### src/rtl/mem_arbiter.sv
// Two-port arbiter and sequencer in front of a single-port 512x32 memory
// (synchronous write, combinational read). One access is serialised at a
// time. Each access runs IDLE -> ACCESS -> DONE. Read data is returned in a
// per-port holding register, and completion is signalled by a one-cycle ack.
module mem_arbiter #(
  parameter int ADDR_W    = 9,
  parameter int DATA_W    = 32,
  parameter int FIXED_PRI = 0    // 0: round-robin, 1: port 0 wins ties
) (
  input  logic              clk,
  input  logic              clr_n,
  // port 0: CPU datapath
  input  logic              req0,
  input  logic              we0,
  input  logic [ADDR_W-1:0] addr0,
  input  logic [DATA_W-1:0] wdata0,
  output logic              ack0,
  output logic [DATA_W-1:0] rdata0,
  // port 1: secondary master
  input  logic              req1,
  input  logic              we1,
  input  logic [ADDR_W-1:0] addr1,
  input  logic [DATA_W-1:0] wdata1,
  output logic              ack1,
  output logic [DATA_W-1:0] rdata1,
  // status and memory side
  output logic              busy,
  output logic [ADDR_W-1:0] mem_addr,
  output logic [DATA_W-1:0] mem_datain,
  output logic              mem_write,
  input  logic [DATA_W-1:0] mem_dataout
);

  localparam logic [1:0] IDLE   = 2'd0;
  localparam logic [1:0] ACCESS = 2'd1;
  localparam logic [1:0] DONE   = 2'd2;

  logic [1:0]        state;
  logic [1:0]        state_nxt;
  logic              owner;     // port that owns the access in flight
  logic              last;      // port granted most recently
  logic              winner;    // port that would be granted this cycle
  logic              grant;
  logic [ADDR_W-1:0] addr_q;
  logic [DATA_W-1:0] wdata_q;
  logic              we_q;

  // Pick the winning port from the current requests and arbitration history.
  // NOTE: every output of a combinational block gets a default first, so no path leaves it unassigned and no latch is inferred.
  always_comb begin
    winner = 1'b0;
    grant  = 1'b0;
    if (state == IDLE) begin
      grant = req0 | req1;
      if (req0 && req1)
        winner = (FIXED_PRI != 0) ? 1'b0 : ~last;
      else
        winner = req1;
    end
  end

  // Next-state logic. ACCESS and DONE each last exactly one cycle.
  always_comb begin
    state_nxt = state;
    case (state)
      IDLE:    if (grant) state_nxt = ACCESS;
      ACCESS:  state_nxt = DONE;
      DONE:    state_nxt = IDLE;
      default: state_nxt = IDLE;
    endcase
  end

  // State register plus the access snapshot captured at the grant edge.
  // NOTE: sequential state uses non-blocking assignments so every register samples pre-edge values.
  always_ff @(posedge clk or negedge clr_n) begin
    if (!clr_n) begin
      state   <= IDLE;
      owner   <= 1'b0;
      last    <= 1'b1;
      addr_q  <= '0;
      wdata_q <= '0;
      we_q    <= 1'b0;
    end else begin
      state <= state_nxt;
      if (grant) begin
        owner   <= winner;
        last    <= winner;
        addr_q  <= winner ? addr1  : addr0;
        wdata_q <= winner ? wdata1 : wdata0;
        we_q    <= winner ? we1    : we0;
      end
    end
  end

  // Ack pulses and read-data holding registers, updated at the ACCESS closing edge.
  always_ff @(posedge clk or negedge clr_n) begin
    if (!clr_n) begin
      ack0   <= 1'b0;
      ack1   <= 1'b0;
      rdata0 <= '0;
      rdata1 <= '0;
    end else begin
      ack0 <= (state == ACCESS) && !owner;
      ack1 <= (state == ACCESS) &&  owner;
      if (state == ACCESS && !we_q) begin
        if (owner) rdata1 <= mem_dataout;
        else       rdata0 <= mem_dataout;
      end
    end
  end

  // Memory drive and status come only from registers, never from req*.
  // The reset forces state to IDLE, so mem_write drops as soon as clr_n falls.
  assign mem_addr   = addr_q;
  assign mem_datain = wdata_q;
  assign mem_write  = we_q && (state == ACCESS);
  assign busy       = (state == ACCESS) || (state == DONE);

endmodule

### config.mk
export PLATFORM = ihp-sg13g2
export DESIGN_NAME = mem_arbiter
export DESIGN_NICKNAME = d
export VERILOG_FILES = /design/src/rtl/mem_arbiter.sv
export SDC_FILE = /design/constraint.sdc
export NUM_CORES = 1
export LEC_CHECK = 0
export BUFFER_PORTS_ARGS = -buffer_cell sg13g2_buf_1
export CAP_MARGIN = 15
export CORE_MARGIN = 35
export CORE_UTILIZATION = 45
export CTS_BUF_LIST = sg13g2_buf_8
export DETAILED_ROUTE_END_ITERATION = 16
export MAX_ROUTING_LAYER = Metal4
export PLACE_DENSITY = 0.76
export SETUP_SLACK_MARGIN = 0.02
export SYNTH_ARGS = -nofsm -noshare
export SYNTH_HDL_FRONTEND = slang
export SYNTH_SLANG_ARGS = --single-unit
export TNS_END_PERCENT = 5
### constraint.sdc
create_clock -name clk -period 1.42 [get_ports clk]
set_input_delay 0.213 -clock clk [delete_from_list [all_inputs] [get_ports clk]]
set_output_delay 0.213 -clock clk [all_outputs]
set_load 0.01 [all_outputs]
Word-level counts from Yosys, hierarchy flattened

Cells that the tools add are included.

Register bits: 112
Input bits: 120
Output and inout bits: 109
Word-level logic and storage cells: 35

Equality and inequality tests: 3
Multiplexer cells: 8
Bitwise logic cells: 3
Reduce and logical (&&, ||, !) cells: 11

Operators with widths:

| operator           | count |
|---|---|
| $mux 32            | 1 |
| $mux 9             | 1 |
| $logic_and 1x1->1  | 5 |
| $mux 1             | 4 |
| $pmux 2 s2         | 1 |
| $reduce_and 2->1   | 2 |
| $eq 2x1->1 const B | 1 |
| $eq 2x2->1 const B | 1 |
| $logic_not 1->1    | 2 |
| $logic_not 2->1    | 1 |
| $mux 2             | 1 |
| $ne 2x2->1 const B | 1 |
| $not 1->1          | 2 |
| $logic_or 1x1->1   | 1 |
| $or 1x1->1         | 1 |

Depth between registers and ports, before layout

Gate-level depths: netlist of the first run.

Depth after elaboration: 4
Gate-level depth with buffers: 6
Depth with buffers taken out: 3

Least setup slack after synthesis of the first run

OpenSTA, ideal clock, no wires.

Path kind: flip-flop to flip-flop
Start: register state[1]
End: register rdata0[10]
Setup time: 122 ps
Arrival: 862 ps
Required time: 1,298 ps
Path slack: 436 ps
Cell stages (with the launch flop): 5
Path buffers: 1
Clock period less this slack: 984 ps
Cells stage by stage: dfrbpq_1 -> nand2b_2 -> nor3_2 -> buf_8 -> mux2_1

Word-level cells in the longest chain between the ends: 3

Ends and longest elaborated chain:

| what                       | line | source |
|---|---|---|
| start, declared            | 38   | `logic [1:0] state;` |
| start signal, assigned     | 84   | `state <= state_nxt;` |
| $eq 2x1->1                 | 105  | `if (state == ACCESS && !we_q) begin` |
| $logic_and 1x1->1          | 105  |  |
| $reduce_and 2->1 (no line) | -    |  |
| end signal, assigned       | 107  | `else rdata0 <= mem_dataout;` |
| end, declared              | 18   | `output logic [DATA_W-1:0] rdata0,` |

Every way passes these cells.
A chain may end at the register's enable or synchronous reset.

Worst setup path after layout of the first run

Start: register state[0]
End: register wdata_q[6] (netlist: mem_datain[6])

Word-level cells in the longest chain between the ends: 3
Elaborated cells between the ends (all ways): 4
Classes of those cells: mux: 3; reduce/logical: 1

Ends and longest elaborated chain:

| what                 | line | source |
|---|---|---|
| $logic_not 2->1 *    | 53   | `if (state == IDLE) begin` |
| $mux 1               | 53   |  |
| $mux 32              | 89   | `wdata_q <= winner ? wdata1 : wdata0;` |
| end signal, assigned | 89   |  |
| end, declared        | 45   | `logic [DATA_W-1:0] wdata_q;` |

Every way passes the cells marked *; elsewhere a longest branch is shown, timed or not.

==> results.ini, run 1 <==
[status]
outcome=finished with violations
violations_in_the_final_reports=fanout limit

[timing]
tightest_slew_ns=0.2805
timing.fmax_ghz=0.8560
setup_total_negative_slack_ns=0
post-route-worst-setup-slack_ns=0.2518
timing.slew.headroom_pct=88.81
drv_fanout=1
final-setup-viol-count=0
grt_setup_unrepaired=no
timing_max_transition_violations_final=0
timing_hold_violations_final=0
timing.final.crit_share_pct=82.27
finalWorstPathRequiredPeriod_ns=1.168
clock-skew-final_ns=0.002091

[cts]
postCtsResizedCells=0
clock_path_buffers=2
tritoncts=built
cts_setup_buffers=0
clk_pin_slew_worst_paths_ns=0.03
ctsRootBufferMaster=sg13g2_buf_8
post_cts_hold_buffer_count=0
cts.sink_count=112
clk-insertion-delay-late_ns=0.23
tritoncts.num_buffers=17
htreeDepth=4

[logic_synthesis]
combinational_family_with_the_most_area_after_synthesis=simple AND/OR/NAND/NOR gates
synth-xor-area-share_pct=0.1621
synth.most_common_cell=sg13g2_dfrbpq_1
synth_compound_gate_area_share_pct=4.458
postSynthCellCount=407
synthesis.area_um2=8954
synth-warning-count=1
syn_avg_cell_area_um2=22.00
ys.flop_type=sg13g2_dfrbpq_1
netlist_top_cells_area=sg13g2_dfrbpq_1, sg13g2_mux2_1, sg13g2_nand4_1, sg13g2_nand3_1, sg13g2_o21ai_1
ys_types=19
simple_gate_fraction_of_synth_area_pct=16.09
register_bit_total_from_synthesis=112
synth_top_area_share_pct=61.28
synthMuxAreaShare_pct=13.05
netlist.top_cell.by_area=sg13g2_dfrbpq_1
postSynthNetCount=527
synth_sequential_area_ratio_pct=61.28
synth.top_cells.by_count=sg13g2_dfrbpq_1, sg13g2_nand4_1, sg13g2_mux2_1

[hold_path]
hold_path.class=input pin to register

[floorplan]
num_io_pins=229
start_util_pct=46.79
floorplan.die_area_um2=44550
floorplan.rows=36
die_y_um=211.1
die_width_um=211.1
coreArea_um2=19140
taps=0

[power]
p_leak_nw=556.0
power.density_nw_per_um2=1091
power.ir.vdd_worst_uv=12300
p_total_mw=12.38

[place]
post_dp_cell_area_um2=10950
place_hpwl_um=22530
place.gp.congestion=0.7815
buffer_ports.inserted=228
pre_cts_slack_ns=0.2719

[detailed_routing]
dr_total_vias=4439
dr.pass1.iters=5
routed_wire_length_per_instance_um=36.70
detail_route.iter0.violations=307
detail_route.vias_per_cell=6.288
metal3WireLength_um=13410
wl_metal2_um=12180
route.metal4.wl_um=318
drt-total-wl_um=25910
dr_drc_count=0
final_antenna_net_count=0

[critical_path]
critical-path-top-delay-family=simple AND/OR/NAND/NOR gates
cp_data_required_time_ns=1.53
critical_path.endpoint_type=register
cell_mode_on_critical_path=sg13g2_buf_1
cp-endpoint=mem_datain[6]
critical_path.max_stage_delay_ns=0.21
timing.critical_path.buf_inv=2
crit_path_cell_trace=nor2_2, buf_1, buf_1, nand4_1, nand3_1
critical_path_depth=5
rr_worst_depth=5
worst_setup_path_startpoint=state[0]
r2r_start=state[0]
reg2reg_slack_ns=0.25
worstPathMaxFanout=8
worst_ep_arrival_time_ns=1.27
r2r_end=mem_datain[6]
worst-setup-path-type=register to register
crit_path_start_kind=register
critical_path.slowest_cell=sg13g2_dfrbpq_1

[global_routing]
first_global_vias=4844
overflow=0
grtUsageTotal_pct=10.46
number_of_antenna_violations_at_the_first_check_in_global_routing=0
grt_max_degree=17
grt_pass1_wl_um=37530

[layout]
design.final.nets=828
layout-drive-gt1-share_pct=6.657
antenna-diode-count=0
footprint_of_the_multi_input_gates_um2=3023
seqCellArea_um2=5487
finalInstanceArea_um2=11350
fillerInstances=990
layout-area-overhead-vs-synth_pct=26.73

[flow_run]
maxCapViolCount=0

## kinds of logic after synthesis
group           after synthesis
xor+xnor                      1
compound gates               44
mux                          64
simple gates                140
buf+inv                      46
flops                       112
## how the worst min path moves through the flow
stage	end	start	depth (start not counted)	slack, ns
after floorplan	ack0	owner	1	0.26
after CTS	mem_datain[23]	wdata0[23]	3	0.15
after detailed placement	ack0	owner	1	0.27
after global placement	ack0	owner	1	0.27
final	mem_datain[7]	wdata0[7]	3	0.17
after global routing	mem_addr[4]	addr0[4]	3	0.16
## cells in the final DEF, fill, tap and decap left out
cell type          n
sg13g2_nor2_2      2
sg13g2_dfrbpq_1  112
sg13g2_buf_1     305
sg13g2_inv_1       3
sg13g2_nand3_1    44
sg13g2_or2_2       1
sg13g2_nand4_1    84
sg13g2_mux2_2      4
sg13g2_nand2b_1    1
sg13g2_and2_1      1
sg13g2_nand2b_2    1
sg13g2_buf_4       2
sg13g2_xor2_1      1
sg13g2_nor2_1      3
sg13g2_o21ai_1    44
sg13g2_buf_2      17
sg13g2_buf_8      18
sg13g2_nand2_1     1
sg13g2_mux2_1     60
sg13g2_nor3_2      2
## final cells by class
| cell class | count | area share, % |
|---|---|---|
| clock buffer | 17 | 3.534 |
| inverter | 3 | 0.1439 |
| multi-input combinational | 249 | 26.64 |
| sequential | 112 | 48.35 |
| timing repair buffer | 325 | 21.33 |
## worst reg2reg max path: cells and delay by family, from the launching register on
family                 cells  stage delay, ns
DFF                        1            0.21
and+or+nand+nor            3            0.43
buffers and inverters      2            0.41
## where the power goes
group          internal, mW  switching (mW)
logic                  1.72            2.14
clock network         0.873           0.703
registers              6.42           0.528
total                  9.01            3.37
## state kept, by name (all words and copies together) (netlist names)
name and count:
rdata1 32, owner 1, mem_datain 32, rdata0 32, ack1 1, last 1, we_q 1, ack0 1
state 2, mem_addr 9
## routing by layer
metal   share of wire [%]  GRT usage, %
Metal3                 52         14.02
Metal5                  0             -
Metal2                 47         16.44
Metal4                1.2      0.009609
## through the flow
step | util [%] | hold WS (ns) | instances
2_1_floorplan | - | 0.2565 | 407
3_3_place_gp | 57.20 | 0.2656 | 689
3_5_place_dp | 57.20 | 0.2730 | 689
4_1_cts | 59.29 | 0.1543 | 706
5_1_grt | 59.29 | 0.1607 | 706
6_report | 59.29 | 0.1718 | 706
Note: power is estimated with default switching activity, not from simulation.
==> run 2, diff against run 1 <==
ABC_AREA = 1   (was default)
PLACE_DENSITY = 0.79   (was 0.76)
clock period = 1 ns   (was 1.42 ns; I/O delays follow)
==> run 2 against run 1 <==
  * The flow still finishes with violations (fanout limit)
  * Fmax increased by 22%
  * Global-route usage up 0.053 points
  * Synthesized area up 2.7%
  * Final cell count up 16%
  * Routed wire length is 1.4% higher
  * Critical path type unchanged
  * Clock skew rose by 0.00068 ns
  * Clock-buffer cell count did not move
  * Critical path depth is 1 higher
  * Largest cell class unchanged
  * Sequential share of layout area down 1.4 points
==> results.ini, run 2 <==
[status]
outcome=finished with violations  ; unchanged
violations_in_the_final_reports=fanout limit  ; unchanged

[critical_path]
critical-path-top-delay-family=buffers and inverters  ; was simple AND/OR/NAND/NOR gates
crit_path_cell_trace=buf_1, nor2_2, buf_2, buf_4, nand4_1, nand3_1  ; was nor2_2, buf_1, buf_1, nand4_1, nand3_1
critical_path.slowest_cell=sg13g2_dfrbpq_2  ; was sg13g2_dfrbpq_1
critical_path.endpoint_type=register  ; unchanged
timing.critical_path.buf_inv=3  ; was 2
crit_path_start_kind=register  ; unchanged
reg2reg_slack_ns=0.04  ; was 0.25 ns
worst_ep_arrival_time_ns=1.06  ; was 1.27 ns
critical_path.max_stage_delay_ns=0.21  ; about the same
worstPathMaxFanout=6  ; was 8
worst-setup-path-type=register to register  ; unchanged
cp_data_required_time_ns=1.11  ; was 1.53 ns

[timing]
timing.slew.headroom_pct=90.45  ; was 88.81%
timing_max_transition_violations_final=0  ; unchanged
clock-skew-final_ns=0.002767  ; was 0.002091 ns
timing_hold_violations_final=0  ; unchanged
fin_worst_hold_slack_ns=0.1040  ; was 0.1718 ns
grt_setup_unrepaired=yes  ; was no
timing.fmax_ghz=1.042  ; was 0.8560 GHz
final-setup-viol-count=0  ; unchanged
finalWorstPathRequiredPeriod_ns=0.9596  ; was 1.168 ns
drv_fanout=1  ; unchanged
timing.final.crit_share_pct=95.96  ; was 82.27%
tightest_slew_ns=0.2395  ; was 0.2805 ns

[logic_synthesis]
synth_top_area_share_pct=59.69  ; was 61.28%
synth.most_common_cell=sg13g2_dfrbpq_1  ; unchanged
synth_compound_gate_area_share_pct=6.514  ; was 4.458%
synthesis.area_um2=9192  ; was 8954 µm²
synthMuxAreaShare_pct=0  ; was 13.05%
register_bit_total_from_synthesis=112  ; unchanged
combinational_family_with_the_most_area_after_synthesis=simple AND/OR/NAND/NOR gates  ; unchanged
netlist.top_cell.by_area=sg13g2_dfrbpq_1  ; unchanged
synth-xor-area-share_pct=0.1579  ; was 0.1621%
netlist_top_cells_area=sg13g2_dfrbpq_1, sg13g2_nand2_1, sg13g2_nand3_1, sg13g2_o21ai_1, sg13g2_buf_8  ; was sg13g2_dfrbpq_1, sg13g2_mux2_1, sg13g2_nand4_1, sg13g2_nand3_1, sg13g2_o21ai_1
synth.top_cells.by_count=sg13g2_dfrbpq_1, sg13g2_nand2_1, sg13g2_nand3_1  ; was sg13g2_dfrbpq_1, sg13g2_nand4_1, sg13g2_mux2_1
simple_gate_fraction_of_synth_area_pct=23.19  ; was 16.09%
postSynthCellCount=504  ; was 407
postSynthNetCount=624  ; was 527
syn_avg_cell_area_um2=18.24  ; was 22.00 µm²
synth_sequential_area_ratio_pct=59.69  ; was 61.28%
ys.flop_type=sg13g2_dfrbpq_1  ; unchanged
ys_types=18  ; was 19
synth-warning-count=1  ; unchanged

[cts]
tritoncts=built  ; unchanged
clk_pin_slew_worst_paths_ns=0.03  ; about the same
cts.sink_count=112  ; unchanged
tritoncts.num_buffers=17  ; unchanged
ctsRootBufferMaster=sg13g2_buf_8  ; unchanged
clock_path_buffers=2  ; unchanged
clk-insertion-delay-late_ns=0.23  ; about the same
post_cts_hold_buffer_count=0  ; unchanged
htreeDepth=4  ; unchanged

[power]
p_leak_nw=589.6  ; was 556.0 nW
sequential_group_share_of_total_power_pct=55.3  ; was 56.1%
power.ir.vdd_worst_uv=40550  ; was 12300 µV
p_total_mw=17.86  ; was 12.38 mW
power.density_nw_per_um2=1527  ; was 1091 nW/µm²
cell_internal_pwr_mw=12.75  ; was 9.008 mW
switching_power_mw=5.108  ; was 3.370 mW
power_switching_share_pct=28.60  ; was 27.23%
share_clk_of_total_power_pct=12.6  ; was 12.7%
combPwrFrac_pct=32.1  ; was 31.1%

[detailed_routing]
final_antenna_net_count=0  ; unchanged
detail_route.iter0.violations=351  ; was 307
wl_metal2_um=12590  ; was 12180 µm
drt-total-wl_um=26270  ; was 25910 µm
metal3WireLength_um=13140  ; was 13410 µm
route.metal4.wl_um=543  ; was 318 µm
dr.pass1.iters=4  ; was 5
detail_route.vias_per_cell=5.908  ; was 6.288
dr_total_vias=4821  ; was 4439
routed_wire_length_per_instance_um=32.19  ; was 36.70 µm
dr_drc_count=0  ; unchanged

[layout]
layout-area-overhead-vs-synth_pct=27.26  ; was 26.73%
fillerInstances=1048  ; was 990
finish.utilization_pct=58.67  ; was 59.29%
layout-drive-gt1-share_pct=11.03  ; was 6.657%
mostFrequentLayoutCells=sg13g2_buf_1, sg13g2_nand2_1, sg13g2_dfrbpq_1  ; was sg13g2_buf_1, sg13g2_dfrbpq_1, sg13g2_nand4_1
layout_commonest_cell=sg13g2_buf_1  ; unchanged
antenna-diode-count=0  ; unchanged
design.final.nets=938  ; was 828
finalNonFillerCells=816  ; was 706

[place]
place.gp.congestion=0.7947  ; was 0.7815
buffer_ports.inserted=228  ; unchanged
place_hpwl_um=22560  ; was 22530 µm
dpl.cell_count=798  ; was 689

[global_routing]
overflow=0  ; unchanged
use_metal2_pct=17.35  ; was 16.44%
busiest_layer=Metal2  ; unchanged
grtUsagemetal4_pct=0.009558  ; was 0.009609%
grt_max_degree=17  ; unchanged
grtUsageTotal_pct=10.51  ; was 10.46%
first_global_vias=5060  ; was 4844
number_of_antenna_violations_at_the_first_check_in_global_routing=0  ; unchanged
grt_pass1_wl_um=38410  ; was 37530 µm
grt_use_metal3_pct=13.43  ; was 14.02%

[floorplan]
num_io_pins=229  ; unchanged
floorplan.die_area_um2=45330  ; was 44550 µm²
floorplan.rows=37  ; was 36
die_width_um=212.9  ; was 211.1 µm
taps=0  ; unchanged
die_y_um=212.9  ; was 211.1 µm
coreArea_um2=19940  ; was 19140 µm²
start_util_pct=46.10  ; was 46.79%

[hold_path]
hold_path.class=input pin to register  ; unchanged

[flow_run]
maxCapViolCount=0  ; unchanged

[run 2: logic make-up (layout without fill, tap and decap cells)]
kind of cell           Yosys count  in the layout
flip-flops                     112            112
buffers and inverters           79            391
XOR/XNOR                         1              1
AO/OA/AOI/OAI                   66             66
AND/OR/NAND/NOR                246            246
[run 2: worst min-delay path, stage by stage]
cell	delay (ns)
sg13g2_buf_1	0.05
sg13g2_inv_1	0.04
sg13g2_o21ai_1	0.05
[run 2: through the flow]
step                 TNS, ns  setup slack, ns  area (µm²)
finish                     0          0.04044       11700
global route        -0.04956         -0.01954       11700
CTS                        0          0.01066       11610
detailed placement  -0.04028         -0.02306       11170
global placement           0          0.02236       11150
floorplan                  0           0.1729        9192
[run 2: layout make-up]
| class | instances | area [µm²] | area share (%) |
|---|---|---|---|
| flip-flops and latches | 112 | 5492 | 46.95 |
| inverters | 38 | 235.9 | 2.016 |
| clock buffers | 17 | 401.0 | 3.428 |
| multi-input cells | 313 | 2745 | 23.47 |
| repair buffers | 336 | 2823 | 24.14 |
[run 2: power by group through the flow]
| stage | logic [mW] | registers (mW) | clock network (mW) |
|---|---|---|---|
| 3_3_place_gp | 5.37 | 9.83 | 0 |
| 2_1_floorplan | 2.73 | 10.2 | 0 |
| 4_1_cts | 5.65 | 9.88 | 2.31 |
| 3_5_place_dp | 5.55 | 9.91 | 0 |
| 6_report | 5.74 | 9.87 | 2.25 |
| 5_1_grt | 6.34 | 10.0 | 2.45 |
[run 2: routing by layer]
layer,vias to the layer above,part of all wire (%)
Metal5,-,0
Metal4,0,2.1
Metal3,135,50
Metal2,2257,48
Metal1,2429,-
[run 2: path summary, 6_finish.rpt]
check,startpoint,to,cells after the start
worst max-delay path,state[1],mem_datain[23],6
worst min-delay path,mem_dataout[25],rdata0[25],3
worst max register to register,state[1],mem_datain[23],6
worst min register to register,rdata1[27],rdata1[27],2
max in group asynchronous,clr_n,mem_addr[5],5
min in group asynchronous,clr_n,mem_datain[26],2
[run 2: timing repair]
action | in CTS | in global routing
pin swaps | 3 | 18
gates cloned | 0 | 0
gates resized for setup | 8 | 26
setup endpoints to repair | 43 | 74
setup buffers | 2 | 0
==> run 3, diff against run 2 <==
BUFFER_PORTS_ARGS = default   (was -buffer_cell sg13g2_buf_1)
DONT_BUFFER_PORTS = 1   (was default)
PLACE_DENSITY = default   (was 0.79)
==> run 3 against run 2 <==
  * Register-to-register slack better by 0.03 ns
  * Fmax grew 2.8%
  * Final cell count is 32% lower
  * Highest routed layer unchanged
  * Non-clock buffer count fell by 261
  * Worst hold slack got worse by 0.070 ns
  * Flip-flop and latch count unchanged
  * Sequential power rose by 10%
  * Power is 4.9% lower
  * The flow still finishes with violations (fanout limit)
  * Via count decreased by 21%
  * Critical path depth did not move
  * Global-route usage is 1.0 points lower
==> results.ini, run 3 (synthesis gave the netlist of run 2 again) <==
[detailed_routing]
detail_route.iter0.violations=205  ; was 351
final_antenna_net_count=0  ; unchanged
route.metal4.wl_um=176  ; was 543 µm
detail_route.vias_per_cell=6.858  ; was 5.908
routed_wire_length_per_instance_um=43.30  ; was 32.19 µm
dr.pass1.iters=4  ; unchanged
dr_total_vias=3806  ; was 4821
drt-total-wl_um=24030  ; was 26270 µm
metal3WireLength_um=11850  ; was 13140 µm
wl_metal2_um=12000  ; was 12590 µm
dr_drc_count=0  ; unchanged

[layout]
layout-drive-gt1-share_pct=15.14  ; was 11.03%
layout-area-overhead-vs-synth_pct=7.284  ; was 27.26%
layout_commonest_cell=sg13g2_dfrbpq_1  ; was sg13g2_buf_1
design.final.nets=677  ; was 938
fillerInstances=1099  ; was 1048
finalNonFillerCells=555  ; was 816
mostFrequentLayoutCells=sg13g2_dfrbpq_1, sg13g2_nand2_1, sg13g2_nand3_1  ; was sg13g2_buf_1, sg13g2_nand2_1, sg13g2_dfrbpq_1
finalInstanceArea_um2=9861  ; was 11700 µm²
antenna-diode-count=0  ; unchanged

[timing]
clock-skew-final_ns=0.005054  ; was 0.002767 ns
tightest_slew_ns=0.2276  ; was 0.2395 ns
grt_setup_unrepaired=yes  ; unchanged
timing.final.crit_share_pct=93.30  ; was 95.96%
timing.slew.headroom_pct=90.92  ; was 90.45%
final-setup-viol-count=0  ; unchanged
finalWorstPathRequiredPeriod_ns=0.9330  ; was 0.9596 ns
timing.fmax_ghz=1.072  ; was 1.042 GHz
timing_max_transition_violations_final=0  ; unchanged
fin_worst_hold_slack_ns=0.03404  ; was 0.1040 ns
drv_fanout=1  ; unchanged
timing_hold_violations_final=0  ; unchanged

[flow_run]
maxCapViolCount=0  ; unchanged

[place]
place_hpwl_um=19550  ; was 22560 µm
place.gp.congestion=0.7594  ; was 0.7947
buffer_ports.inserted=0  ; was 228
post_dp_cell_area_um2=9181  ; was 11170 µm²
dpl.cell_count=532  ; was 798

[floorplan]
floorplan.die_area_um2=45330  ; unchanged
start_util_pct=46.10  ; unchanged
taps=0  ; unchanged
num_io_pins=229  ; unchanged
coreArea_um2=19940  ; unchanged
floorplan.rows=37  ; unchanged
die_width_um=212.9  ; unchanged
die_y_um=212.9  ; unchanged

[critical_path]
r2r_start=state[1]  ; unchanged
crit_path_start_kind=register  ; unchanged
worst_setup_path_startpoint=state[1]  ; unchanged
worst-setup-path-type=register to register  ; unchanged
critical_path.max_stage_delay_ns=0.22  ; was 0.21 ns
worst_ep_arrival_time_ns=1.04  ; was 1.06 ns
cell_mode_on_critical_path=sg13g2_buf_8
critical_path.endpoint_type=register  ; unchanged
critical_path.slowest_cell=sg13g2_dfrbpq_2  ; unchanged
worstPathMaxFanout=8  ; was 6
cp_data_required_time_ns=1.11  ; about the same
crit_path_cell_trace=buf_8, nor2_2, buf_8, buf_4, nand4_1, nand3_1  ; was buf_1, nor2_2, buf_2, buf_4, nand4_1, nand3_1

[cts]
clock_path_buffers=2  ; unchanged
clk_pin_slew_worst_paths_ns=0.04  ; was 0.03 ns
clk-insertion-delay-late_ns=0.23  ; about the same
tritoncts.num_buffers=17  ; unchanged
tritoncts=built  ; unchanged
ctsRootBufferMaster=sg13g2_buf_8  ; unchanged
cts.sink_count=112  ; unchanged
post_cts_hold_buffer_count=0  ; unchanged
htreeDepth=4  ; unchanged

[global_routing]
overflow=0  ; unchanged
grt_max_degree=113  ; was 17
first_global_vias=3775  ; was 5060
grt_pass1_wl_um=33310  ; was 38410 µm
grtUsageTotal_pct=9.500  ; was 10.51%
number_of_antenna_violations_at_the_first_check_in_global_routing=0  ; unchanged

[power]
power.density_nw_per_um2=1723  ; was 1527 nW/µm²
share_clk_of_total_power_pct=13.4  ; was 12.6%
power_switching_share_pct=28.04  ; was 28.60%
combPwrFrac_pct=22.3  ; was 32.1%
power.ir.vdd_worst_uv=15570  ; was 40550 µV
sequential_group_share_of_total_power_pct=64.3  ; was 55.3%
cell_internal_pwr_mw=12.22  ; was 12.75 mW
p_leak_nw=696.4  ; was 589.6 nW
switching_power_mw=4.765  ; was 5.108 mW

[status]
outcome=finished with violations  ; unchanged
violations_in_the_final_reports=fanout limit  ; unchanged

[hold_path]
hold_path.class=input pin to asynchronous set/reset pin  ; was input pin to register

-- run 3: changes by cell type in the layout (fill, tap and decap cells not counted) --
cell / delta
sg13g2_nand2_2: +3
sg13g2_inv_16: +1
sg13g2_nand2_1: -3
sg13g2_buf_2: -8
sg13g2_inv_8: -1
sg13g2_buf_1: -252
sg13g2_buf_8: -1
sg13g2_buf_4: -2
sg13g2_buf_16: +2
-- run 3: worst max-delay path: cells and delay by family, from the launching register on --
kind	cells	cell delay, ns
flip-flops	1	0.22
AND/OR/NAND/NOR	3	0.29
buffers and inverters	3	0.31
-- run 3: layer usage --
| layer | vias up | global-route usage [%] | share of wire (%) |
|---|---|---|---|
| Metal2 | 1853 | 16.02 | 50 |
| Metal5 | - | - | 0 |
| Metal1 | 1901 | - | - |
| Metal4 | 0 | 0.009558 | 0.73 |
| Metal3 | 52 | 11.86 | 49 |
-- run 3: final timing paths --
check | to | cells after the start | slack (ns)
max | mem_datain[13] | 6 | 0.07
min | mem_datain[15] | 0 | 0.03
max reg2reg | mem_datain[13] | 6 | 0.07
min reg2reg | ack0 | 1 | 0.29
max in group asynchronous | mem_datain[22] | 0 | 0.88
min in group clk | mem_datain[30] | 2 | 0.04
-- run 3: area by class of cell --
class / instances / area [µm²] / area share [%]
timing repair buffer: 75 / 959.8 / 9.733
inverter: 38 / 252.2 / 2.558
clock buffer: 17 / 401.0 / 4.066
multi-input combinational: 313 / 2756 / 27.95
sequential: 112 / 5492 / 55.69
-- run 3: repair_timing --
action / CTS / global route
setup buffers: 0 / 7
gates cloned: 0 / 0
gates resized for setup: 5 / 33
pin swaps: 1 / 26
setup endpoints to repair: 21 / 49
-- run 3: power by group through the flow --
stage / clock network [mW] / registers (mW) / logic [mW]
6_report: 2.28 / 10.9 / 3.78
3_3_place_gp: 0 / 11.0 / 3.17
5_1_grt: 2.50 / 11.1 / 4.23
2_1_floorplan: 0 / 10.2 / 2.73
4_1_cts: 2.35 / 11.0 / 3.35
3_5_place_dp: 0 / 11.0 / 3.35
-- run 3: per-stage QoR --
step | utilization [%] | TNS, ns | setup slack (ns) | total power, mW
floorplan | - | 0 | 0.1729 | 12.94
global placement | 46.05 | 0 | 0.03226 | 14.18
detailed placement | 46.05 | 0 | 0.004957 | 14.35
CTS | 48.17 | 0 | 0.01185 | 16.70
global route | 49.46 | -0.02230 | -0.01685 | 17.86
finish | 49.46 | 0 | 0.06697 | 16.99
